==> config.mk <==
export PLATFORM = ihp-sg13g2
export DESIGN_NAME = uart_rx
export DESIGN_NICKNAME = d
export VERILOG_FILES = /design/src/rtl/uart_rx.sv
export SDC_FILE = /design/constraint.sdc
export NUM_CORES = 1
export LEC_CHECK = 0
export BUFFER_PORTS_ARGS = -buffer_cell sg13g2_buf_2
export CELL_PAD_IN_SITES_DETAIL_PLACEMENT = 1
export CELL_PAD_IN_SITES_GLOBAL_PLACEMENT = 1
export CORE_MARGIN = 24
export CORE_UTILIZATION = 52
export DETAILED_ROUTE_END_ITERATION = 8
export PLACE_DENSITY = 0.91
export REMOVE_ABC_BUFFERS = 1
export SYNTH_ARGS = -nofsm -noshare
export SYNTH_HDL_FRONTEND = slang
export SYNTH_SLANG_ARGS = --single-unit
==> constraint.sdc <==
create_clock -name clock_i -period 3.19 [get_ports clock_i]
set_input_delay 0 -clock clock_i [delete_from_list [all_inputs] [get_ports clock_i]]
set_output_delay 0 -clock clock_i [all_outputs]
set_load 0.05 [all_outputs]
==> src/rtl/uart_rx.sv <==
// UART receiver: 2-flop synchronized serial input, mid-bit sampling, 8 data bits LSB first,
// optional parity and 1/2 stop bits; delivers each byte with a one-cycle valid strobe.
module uart_rx #(
  parameter int unsigned CLOCK_DIVIDER_WIDTH = 16
) (
  input  logic                           clock_i,
  input  logic                           reset_n_i,
  input  logic                           serial_i,
  input  logic [CLOCK_DIVIDER_WIDTH-1:0] clock_divider_i,
  input  logic                           two_stop_bits_i,
  input  logic                           parity_bit_i,
  input  logic                           parity_even_i,
  output logic [7:0]                     data_o,
  output logic                           valid_o,
  output logic                           parity_error_o,
  output logic                           framing_error_o,
  output logic                           busy_o
);

  localparam logic [2:0] ST_WAIT_IDLE = 3'd0;
  localparam logic [2:0] ST_IDLE      = 3'd1;
  localparam logic [2:0] ST_START     = 3'd2;
  localparam logic [2:0] ST_DATA      = 3'd3;
  localparam logic [2:0] ST_PARITY    = 3'd4;
  localparam logic [2:0] ST_STOP      = 3'd5;

  localparam logic [CLOCK_DIVIDER_WIDTH-1:0] DIV_ONE = CLOCK_DIVIDER_WIDTH'(1);
  localparam logic [CLOCK_DIVIDER_WIDTH-1:0] DIV_MIN = CLOCK_DIVIDER_WIDTH'(4);

  logic [1:0]                     sync_q, sync_d;
  logic                           rx_prev_q, rx_prev_d;
  logic [2:0]                     state_q, state_d;
  logic [CLOCK_DIVIDER_WIDTH-1:0] timer_q, timer_d;
  logic [CLOCK_DIVIDER_WIDTH-1:0] div_q, div_d;
  logic                           two_stop_q, two_stop_d;
  logic                           par_en_q, par_en_d;
  logic                           par_even_q, par_even_d;
  logic [7:0]                     shift_q, shift_d;
  logic [2:0]                     bit_cnt_q, bit_cnt_d;
  logic                           stop_cnt_q, stop_cnt_d;
  logic                           perr_acc_q, perr_acc_d;
  logic                           ferr_acc_q, ferr_acc_d;
  logic [7:0]                     data_q, data_d;
  logic                           valid_q, valid_d;
  logic                           parity_error_q, parity_error_d;
  logic                           framing_error_q, framing_error_d;

  logic                           rx;
  logic                           timer_zero;
  logic                           ferr_now;
  logic [CLOCK_DIVIDER_WIDTH-1:0] div_clamped;

  assign rx          = sync_q[1];
  assign timer_zero  = (timer_q == '0);
  assign ferr_now    = ferr_acc_q | ~rx;
  assign div_clamped = (clock_divider_i < DIV_MIN) ? DIV_MIN : clock_divider_i;

  always_comb begin
    sync_d          = {sync_q[0], serial_i};
    rx_prev_d       = rx;
    state_d         = state_q;
    timer_d         = timer_q;
    div_d           = div_q;
    two_stop_d      = two_stop_q;
    par_en_d        = par_en_q;
    par_even_d      = par_even_q;
    shift_d         = shift_q;
    bit_cnt_d       = bit_cnt_q;
    stop_cnt_d      = stop_cnt_q;
    perr_acc_d      = perr_acc_q;
    ferr_acc_d      = ferr_acc_q;
    data_d          = data_q;
    valid_d         = 1'b0;
    parity_error_d  = parity_error_q;
    framing_error_d = framing_error_q;

    case (state_q)
      ST_WAIT_IDLE: begin
        if (rx) state_d = ST_IDLE;
      end
      ST_IDLE: begin
        if (rx_prev_q && !rx) begin
          state_d    = ST_START;
          div_d      = div_clamped;
          two_stop_d = two_stop_bits_i;
          par_en_d   = parity_bit_i;
          par_even_d = parity_even_i;
          // half-period first load puts every later sample at mid-bit
          timer_d    = (div_clamped >> 1) - DIV_ONE;
        end
      end
      ST_START, ST_DATA, ST_PARITY, ST_STOP: begin
        if (!timer_zero) begin
          timer_d = timer_q - DIV_ONE;
        end else begin
          timer_d = div_q - DIV_ONE;
          case (state_q)
            ST_START: begin
              if (!rx) begin
                state_d   = ST_DATA;
                bit_cnt_d = '0;
              end else begin
                state_d = ST_IDLE;
              end
            end
            ST_DATA: begin
              shift_d   = {rx, shift_q[7:1]};
              bit_cnt_d = bit_cnt_q + 3'd1;
              if (bit_cnt_q == 3'd7) begin
                state_d    = par_en_q ? ST_PARITY : ST_STOP;
                stop_cnt_d = 1'b0;
                perr_acc_d = 1'b0;
                ferr_acc_d = 1'b0;
              end
            end
            ST_PARITY: begin
              perr_acc_d = ((^shift_q) ^ rx) != ~par_even_q;
              state_d    = ST_STOP;
            end
            default: begin
              if (!two_stop_q || stop_cnt_q) begin
                data_d          = shift_q;
                valid_d         = 1'b1;
                parity_error_d  = perr_acc_q;
                framing_error_d = ferr_now;
                state_d         = rx ? ST_IDLE : ST_WAIT_IDLE;
              end else begin
                stop_cnt_d = 1'b1;
                ferr_acc_d = ferr_now;
              end
            end
          endcase
        end
      end
      default: state_d = ST_WAIT_IDLE;
    endcase
  end

  always_ff @(posedge clock_i or negedge reset_n_i) begin
    if (!reset_n_i) begin
      sync_q          <= '1;
      rx_prev_q       <= 1'b1;
      state_q         <= ST_WAIT_IDLE;
      timer_q         <= '0;
      div_q           <= DIV_MIN;
      two_stop_q      <= 1'b0;
      par_en_q        <= 1'b0;
      par_even_q      <= 1'b0;
      shift_q         <= '0;
      bit_cnt_q       <= '0;
      stop_cnt_q      <= 1'b0;
      perr_acc_q      <= 1'b0;
      ferr_acc_q      <= 1'b0;
      data_q          <= '0;
      valid_q         <= 1'b0;
      parity_error_q  <= 1'b0;
      framing_error_q <= 1'b0;
    end else begin
      sync_q          <= sync_d;
      rx_prev_q       <= rx_prev_d;
      state_q         <= state_d;
      timer_q         <= timer_d;
      div_q           <= div_d;
      two_stop_q      <= two_stop_d;
      par_en_q        <= par_en_d;
      par_even_q      <= par_even_d;
      shift_q         <= shift_d;
      bit_cnt_q       <= bit_cnt_d;
      stop_cnt_q      <= stop_cnt_d;
      perr_acc_q      <= perr_acc_d;
      ferr_acc_q      <= ferr_acc_d;
      data_q          <= data_d;
      valid_q         <= valid_d;
      parity_error_q  <= parity_error_d;
      framing_error_q <= framing_error_d;
    end
  end

  assign data_o          = data_q;
  assign valid_o         = valid_q;
  assign parity_error_o  = parity_error_q;
  assign framing_error_o = framing_error_q;
  assign busy_o          = (state_q != ST_IDLE);

endmodule

==> impl_metrics.xml, run 1 <==
<?xml version="1.0" encoding="UTF-8"?>
<metrics>
  <group name="worst_setup_path">
    <metric name="crit_required" unit="ns">3.41</metric>
    <metric name="crit_path_end_kind" unit="">register</metric>
    <metric name="worst-path-max-fanout" unit="">8</metric>
    <metric name="critPathMaxStageDelay" unit="ns">0.38</metric>
    <metric name="critPathMostFrequentCell" unit="">sg13g2_buf_1</metric>
    <metric name="worst_endpoint_data_arrival_time" unit="ns">2.31</metric>
    <metric name="crit_path_end" unit="">timer_q[15]</metric>
    <metric name="path_cells" unit="">xor2_1, buf_1, buf_1, nand2_1, o21ai_1, nand3_1, nor3_1, nor2b_1, mux2_1</metric>
    <metric name="cp-startpoint" unit="">state_q[1]</metric>
    <metric name="reg2reg_setup_slack" unit="ns">1.10</metric>
    <metric name="critical_setup_path_class" unit="">register to register</metric>
    <metric name="startpoint_type" unit="">register</metric>
    <metric name="timing.critical_path.slowest_stage_cell" unit="">sg13g2_xor2_1</metric>
    <metric name="rr_startpoint" unit="">state_q[1]</metric>
    <metric name="worst-r2r-cell-count" unit="">9</metric>
    <metric name="regToRegEndpoint" unit="">timer_q[15]</metric>
  </group>
  <group name="floorplan">
    <metric name="floorplan_die_area" unit="mm2">0.0256</metric>
    <metric name="dieHeight" unit="um">160</metric>
    <metric name="rows" unit="">28</metric>
    <metric name="dieWidth" unit="um">160</metric>
    <metric name="nWellTaps" unit="">0</metric>
    <metric name="core_area" unit="mm2">0.0118</metric>
    <metric name="floorplan.initialDensity" unit="">0.551</metric>
    <metric name="io_pins" unit="">34</metric>
  </group>
  <group name="placement">
    <metric name="placed_cell_area" unit="mm2">0.00684</metric>
    <metric name="globalplace.congestion" unit="">0.495</metric>
    <metric name="place.detailed.hpwl" unit="um">10100</metric>
    <metric name="io_buffer_count" unit="">33</metric>
  </group>
  <group name="timing">
    <metric name="report.final.setup_viol" unit="">0</metric>
    <metric name="max_slew_margin" unit="">0.837</metric>
    <metric name="drv_fanout" unit="">1</metric>
    <metric name="timing.final.crit_share" unit="">0.657</metric>
    <metric name="rsz0062_at_grt" unit="">no</metric>
    <metric name="min_period" unit="ns">2.09</metric>
    <metric name="timing.fmax" unit="MHz">477</metric>
    <metric name="fin_skew" unit="ns">0.00591</metric>
    <metric name="worstMarginPinSlew" unit="ns">0.408</metric>
    <metric name="timing.setup.tns" unit="ns">0</metric>
    <metric name="finalMaxSlewViolations" unit="">0</metric>
    <metric name="timing.final.hold_violations" unit="">0</metric>
  </group>
  <group name="status">
    <metric name="status" unit="">finished with violations</metric>
    <metric name="failed_checks" unit="">max-fanout violations</metric>
  </group>
  <group name="clocking">
    <metric name="cts_max_level" unit="">4</metric>
    <metric name="cts_tree" unit="">built</metric>
    <metric name="clk_latency" unit="ns">0.33</metric>
    <metric name="cts_made_buffers" unit="">17</metric>
    <metric name="clock_sinks" unit="">66</metric>
    <metric name="path_clk_slew" unit="ns">0.03</metric>
    <metric name="ctsLongestPathBuffers" unit="">2</metric>
    <metric name="post_cts_resized" unit="">0</metric>
    <metric name="cts_root_buffer" unit="">sg13g2_buf_4</metric>
  </group>
  <group name="synthesis">
    <metric name="yosysWarningCount" unit="">1</metric>
    <metric name="yosysTopAreaCell" unit="">sg13g2_dfrbpq_1</metric>
    <metric name="yosys.area.top_type_share" unit="">0.496</metric>
    <metric name="syn_inst" unit="">381</metric>
    <metric name="synth-main-ff-cell" unit="">sg13g2_dfrbpq_1</metric>
    <metric name="sequential_to_total_area_share_from_yosys_stat" unit="">0.496</metric>
    <metric name="yosysUniqueCellTypes" unit="">32</metric>
    <metric name="synth_area_leaders" unit="">sg13g2_dfrbpq_1 50%, sg13g2_mux2_1 11%, sg13g2_o21ai_1 6.8%, sg13g2_nand2_1 4.3%, sg13g2_a21oi_1 4.2%</metric>
    <metric name="yosysMostFrequentCell" unit="">sg13g2_dfrbpq_1</metric>
    <metric name="netlist_area" unit="mm2">0.00652</metric>
    <metric name="synth_area_per_cell" unit="um2">17.1</metric>
    <metric name="post_synth_most_frequent_cells" unit="">66 x sg13g2_dfrbpq_1, 49 x sg13g2_o21ai_1, 39 x sg13g2_nand2_1</metric>
    <metric name="yosys_register_bits" unit="">66</metric>
  </group>
  <group name="power_and_ir_drop">
    <metric name="power.density_cell_area" unit="mW/mm2">401</metric>
    <metric name="leakage" unit="nW">262</metric>
    <metric name="peakVddDrop" unit="mV">3.81</metric>
  </group>
  <group name="cells_and_area">
    <metric name="final_design_area_no_fill" unit="mm2">0.00765</metric>
    <metric name="fraction_of_layout_cells_with_a_size_suffix_above_1" unit="">0.124</metric>
    <metric name="design.final.nets" unit="">484</metric>
    <metric name="area_grow_syn2layout" unit="%">17.3</metric>
    <metric name="antenna_cells" unit="">0</metric>
  </group>
  <group name="grt">
    <metric name="via_count_of_the_first_global_routing_pass" unit="">3220</metric>
    <metric name="groute.usage.overall" unit="">0.0756</metric>
    <metric name="grt_antenna_before_repair" unit="">0</metric>
    <metric name="grt_overflow_total" unit="">0</metric>
    <metric name="pin_count_of_the_biggest_net_entering_global_routing" unit="">17</metric>
    <metric name="global_route_wire_length_before_repair" unit="um">22200</metric>
  </group>
  <group name="routing">
    <metric name="detail_route.iter0.violations" unit="">204</metric>
    <metric name="detailroute.via_count" unit="">3103</metric>
    <metric name="drt_pass1_iterations" unit="">4</metric>
    <metric name="dr_wl_cell" unit="um">29.5</metric>
    <metric name="viasPerCell" unit="">6.55</metric>
    <metric name="antenna_violating_nets_post_route" unit="">0</metric>
    <metric name="routed_wl" unit="um">14000</metric>
    <metric name="drc_errors" unit="">0</metric>
  </group>
  <group name="flow_run">
    <metric name="cap_violations" unit="">0</metric>
  </group>
  <group name="hold_path">
    <metric name="holdCritPathClass" unit="">input pin to register</metric>
  </group>
</metrics>
-- per-layer routing --
metal	vias to the layer above	track usage	routed length, um
Metal1	1565	-	-
Metal4	0	0.00157	535
Metal2	1456	0.202	7740
Metal3	82	0.110	5730
Metal5	-	0	0
-- worst min path at each step --
stage	startpoint	end	slack (ns)	cells after the start
finish	serial_i	sync_q[0]	0.15	3
global route	serial_i	sync_q[0]	0.15	3
CTS	serial_i	sync_q[0]	0.13	3
detailed placement	serial_i	sync_q[0]	0.11	2
global placement	serial_i	sync_q[0]	0.11	2
floorplan	serial_i	sync_q[0]	0.05	1
-- final cells by class --
type                            instances  area [um2]
Inverter                               12        65.3
Timing Repair Buffer                   80         831
Clock buffer                           17         392
Multi-Input combinational cell        285        3050
Fill cell                             750        4190
Sequential cell                        66        3230
Clock inverter                         14        76.2
-- state kept, by name, indices dropped and copies added, names as in the netlist --
signal / count
parity_error_o: 1
ferr_acc_q: 1
state_q: 3
sync_q: 2
div_q: 16
bit_cnt_q: 3
perr_acc_q: 1
rx_prev_q: 1
data_o: 8
timer_q: 16
valid_o: 1
framing_error_o: 1
par_even_q: 1
two_stop_q: 1
shift_q: 8
stop_cnt_q: 1
par_en_q: 1
-- cells by family (layout without fill, tap and decap cells) --
kind of cell              count (synthesis)  after routing  synth area share
DFF                                      66             66             0.496
and+or+nand+nor                         135            135             0.184
xor gates and xnor gates                 18             18            0.0401
AOI/OAI and AO/OA                        94             94             0.138
muxes                                    38             38             0.106
buffers and inverters                    30            123            0.0365
-- layout by cell type (no fill, tap or decap), types with 8 or more instances in the layout --
cell                   n
sg13g2_dfrbpq_1       66
sg13g2_o21ai_1        49
sg13g2_nand2_1        39
sg13g2_mux2_1         38
sg13g2_buf_2          33
sg13g2_nor2_1         32
sg13g2_a21oi_1        30
sg13g2_inv_1          26
sg13g2_buf_1          26
sg13g2_dlygate4sd3_1  21
sg13g2_buf_8          16
sg13g2_xnor2_1        14
sg13g2_nor3_1         13
sg13g2_nand3_1         9
sg13g2_or2_1           8
-- worst max-delay path, delay by kind of cell, from the launching register on --
kind,cells,cell delay [ns]
AO/OA/AOI/OAI,1,0.11
flip-flops,1,0.28
buffers and inverters,2,0.43
AND/OR/NAND/NOR,4,0.62
multiplexers,1,0.17
XOR/XNOR,1,0.38
-- stage by stage --
step | worst slack [ns] | utilization | hold slack [ns] | std cells | power, mW
after global placement | 1.18 | 0.578 | 0.111 | 422 | 2.35
after floorplan | 1.28 | - | 0.0508 | 363 | 2.12
after global routing | 0.989 | 0.646 | 0.146 | 474 | 3.23
after CTS | 1.13 | 0.646 | 0.126 | 474 | 3.06
final | 1.10 | 0.646 | 0.151 | 474 | 3.06
after detailed placement | 1.14 | 0.578 | 0.111 | 422 | 2.39
-- repair_timing --
action / CTS / global route
endpoints found under the setup margin: 0 / 0
setup buffers: 0 / 0
hold endpoints to repair: 22 / 0
hold buffers: 21 / 0
-- power by group --
part / switching (mW) / internal, mW
sequential: 0.129 / 1.44
clock: 0.251 / 0.391
combinational: 0.514 / 0.338
total: 0.894 / 2.17
Note: power is estimated with default switching activity, not from simulation.
==> inputs of run 2 (changes only) <==
Settings changed: CORE_UTILIZATION 52 to 43, PLACE_DENSITY 0.91 to 0.81.
Clock period 3.19 ns to 1.9 ns, I/O delays scaled along.
==> impl_metrics.xml, run 2 (synthesis results as in run 1) <==
<?xml version="1.0" encoding="UTF-8"?>
<metrics>
  <group name="clocking">
    <metric name="path_clk_slew" unit="ns">0.03</metric>
    <metric name="cts_made_buffers" unit="">17</metric>
    <metric name="ctsLongestPathBuffers" unit="">2</metric>
    <metric name="cts_root_buffer" unit="">sg13g2_buf_4</metric>
    <metric name="clock_sinks" unit="">66</metric>
    <metric name="cts_tree" unit="">built</metric>
    <metric name="clk_latency" unit="ns">0.33</metric>
    <metric name="cts_max_level" unit="">4</metric>
  </group>
  <group name="timing">
    <metric name="min_period" unit="ns">1.82</metric>
    <metric name="max_slew_margin" unit="">0.774</metric>
    <metric name="timing.setup.tns" unit="ns">0</metric>
    <metric name="report.final.setup_viol" unit="">0</metric>
    <metric name="timing.final.crit_share" unit="">0.959</metric>
    <metric name="fin_skew" unit="ns">0.00416</metric>
    <metric name="finalMaxSlewViolations" unit="">0</metric>
    <metric name="worst_hold_slack" unit="ns">0.144</metric>
    <metric name="timing.final.hold_violations" unit="">0</metric>
    <metric name="timing.fmax" unit="MHz">549</metric>
    <metric name="drv_fanout" unit="">1</metric>
    <metric name="worstMarginPinSlew" unit="ns">0.566</metric>
  </group>
  <group name="grt">
    <metric name="grt_antenna_before_repair" unit="">0</metric>
    <metric name="global_route_wire_length_before_repair" unit="um">22200</metric>
    <metric name="via_count_of_the_first_global_routing_pass" unit="">3357</metric>
    <metric name="grt_overflow_total" unit="">0</metric>
    <metric name="pin_count_of_the_biggest_net_entering_global_routing" unit="">17</metric>
    <metric name="groute.usage.overall" unit="">0.0665</metric>
  </group>
  <group name="worst_setup_path">
    <metric name="worst-path-max-fanout" unit="">8</metric>
    <metric name="startpoint_type" unit="">register</metric>
    <metric name="worst_endpoint_data_arrival_time" unit="ns">2.04</metric>
    <metric name="critical_setup_path_class" unit="">register to register</metric>
    <metric name="crit_path_end_kind" unit="">register</metric>
    <metric name="crit_required" unit="ns">2.12</metric>
  </group>
  <group name="floorplan">
    <metric name="rows" unit="">31</metric>
    <metric name="dieHeight" unit="um">171</metric>
    <metric name="io_pins" unit="">34</metric>
    <metric name="nWellTaps" unit="">0</metric>
    <metric name="floorplan.initialDensity" unit="">0.453</metric>
    <metric name="floorplan_die_area" unit="mm2">0.0293</metric>
    <metric name="dieWidth" unit="um">171</metric>
    <metric name="core_area" unit="mm2">0.0144</metric>
  </group>
  <group name="routing">
    <metric name="dr_wl_cell" unit="um">28.5</metric>
    <metric name="drt_pass1_iterations" unit="">4</metric>
    <metric name="detailroute.via_count" unit="">3130</metric>
    <metric name="detail_route.iter0.violations" unit="">139</metric>
    <metric name="antenna_violating_nets_post_route" unit="">0</metric>
    <metric name="routed_wl" unit="um">14000</metric>
    <metric name="viasPerCell" unit="">6.39</metric>
    <metric name="drc_errors" unit="">0</metric>
  </group>
  <group name="power_and_ir_drop">
    <metric name="net_switching_share_of_the_total_power" unit="">0.293</metric>
    <metric name="netSwitchingPower" unit="mW">1.53</metric>
    <metric name="p_int" unit="mW">3.70</metric>
    <metric name="pwr-share-clk" unit="">0.204</metric>
    <metric name="pwr-share-comb" unit="">0.292</metric>
    <metric name="leakage" unit="nW">414</metric>
    <metric name="power.density_cell_area" unit="mW/mm2">673</metric>
    <metric name="peakVddDrop" unit="mV">6.60</metric>
    <metric name="power.share.sequential" unit="">0.504</metric>
  </group>
  <group name="cells_and_area">
    <metric name="final-instance-count-excl-fill" unit="">490</metric>
    <metric name="design.final.nets" unit="">500</metric>
    <metric name="area_grow_syn2layout" unit="%">19.4</metric>
    <metric name="largest_registers_ranked_by_flip_flop_count" unit="">div_q x16, timer_q x16</metric>
    <metric name="mostFrequentLayoutCell" unit="">sg13g2_dfrbpq_1</metric>
    <metric name="leading_cell_types_in_the_layout_fill_and_taps_excluded" unit="">66 x sg13g2_dfrbpq_1, 49 x sg13g2_o21ai_1, 39 x sg13g2_nand2_1, 39 x sg13g2_buf_1, 38 x sg13g2_mux2_1</metric>
    <metric name="antenna_cells" unit="">0</metric>
    <metric name="fraction_of_layout_cells_with_a_size_suffix_above_1" unit="">0.129</metric>
  </group>
  <group name="hold_path">
    <metric name="holdCritPathClass" unit="">input pin to register</metric>
  </group>
  <group name="placement">
    <metric name="dp.cells" unit="">435</metric>
    <metric name="globalplace.congestion" unit="">0.491</metric>
    <metric name="io_buffer_count" unit="">33</metric>
    <metric name="place.detailed.hpwl" unit="um">10400</metric>
  </group>
  <group name="status">
    <metric name="failed_checks" unit="">max-fanout violations</metric>
    <metric name="status" unit="">finished with violations</metric>
  </group>
  <group name="flow_run">
    <metric name="cap_violations" unit="">0</metric>
  </group>
</metrics>
## run 2: worst max-delay path, cell delays in order, from the launching register on
cell and delay (ns):
sg13g2_dfrbpq_1 0.27, sg13g2_xor2_1 0.16, sg13g2_buf_2 0.15, sg13g2_o21ai_1 0.13, sg13g2_nand3_1 0.17, sg13g2_a21oi_2 0.14
sg13g2_nand3_1 0.18, sg13g2_nor3_1 0.20, sg13g2_nor2b_1 0.16, sg13g2_mux2_1 0.17
## run 2: layout make-up
class                           count  area (um2)
Clock buffer                       17         392
Clock inverter                     14        76.2
Fill cell                         935        6610
Inverter                           12        65.3
Multi-Input combinational cell    285        3050
Sequential cell                    66        3230
Timing Repair Buffer               96         967
## run 2: repair_timing
action / 4_1_cts / 5_1_grt
setup endpoints to repair: 0 / 14
gates resized for setup: 0 / 1
setup buffers: 0 / 3
hold endpoints to repair: 26 / 0
hold buffers: 21 / 0
## run 2: layer usage
metal   wire length, um  global-route usage
Metal4              212            0.000771
Metal2             7520               0.166
Metal5                0                   0
Metal3             6250               0.106
## run 2: path summary, 6_finish.rpt
path | start | end | slack, ns | depth (start not counted)
worst min register to register | sync_q[0] | sync_q[1] | 0.20 | 0
min in group asynchronous | reset_n_i | div_q[14] | 0.27 | 2
worst max register to register | state_q[2] | timer_q[15] | 0.08 | 9
worst max-delay path | state_q[2] | timer_q[15] | 0.08 | 9
max in group asynchronous | reset_n_i | data_o[1] | 1.08 | 4
worst min-delay path | serial_i | sync_q[0] | 0.14 | 3
## run 2: power by group through the flow
stage,Combinational (mW),Sequential [mW],Clock (mW)
4_1_cts,1.46,2.63,1.08
5_1_grt,1.68,2.68,1.15
6_report,1.53,2.64,1.07
3_3_place_gp,1.36,2.64,0
2_1_floorplan,0.986,2.58,0
3_5_place_dp,1.41,2.66,0
## run 2: per-stage QoR
stage | instance area [um2] | power, mW | setup slack, ns | util
after floorplan | 6350 | 3.57 | -0.0134 | -
after global placement | 6930 | 4.01 | 0.0717 | 0.481
after detailed placement | 6930 | 4.07 | 0.0601 | 0.481
after CTS | 7740 | 5.18 | 0.0238 | 0.538
after global routing | 7790 | 5.51 | -0.0302 | 0.541
final | 7790 | 5.24 | 0.0770 | 0.541
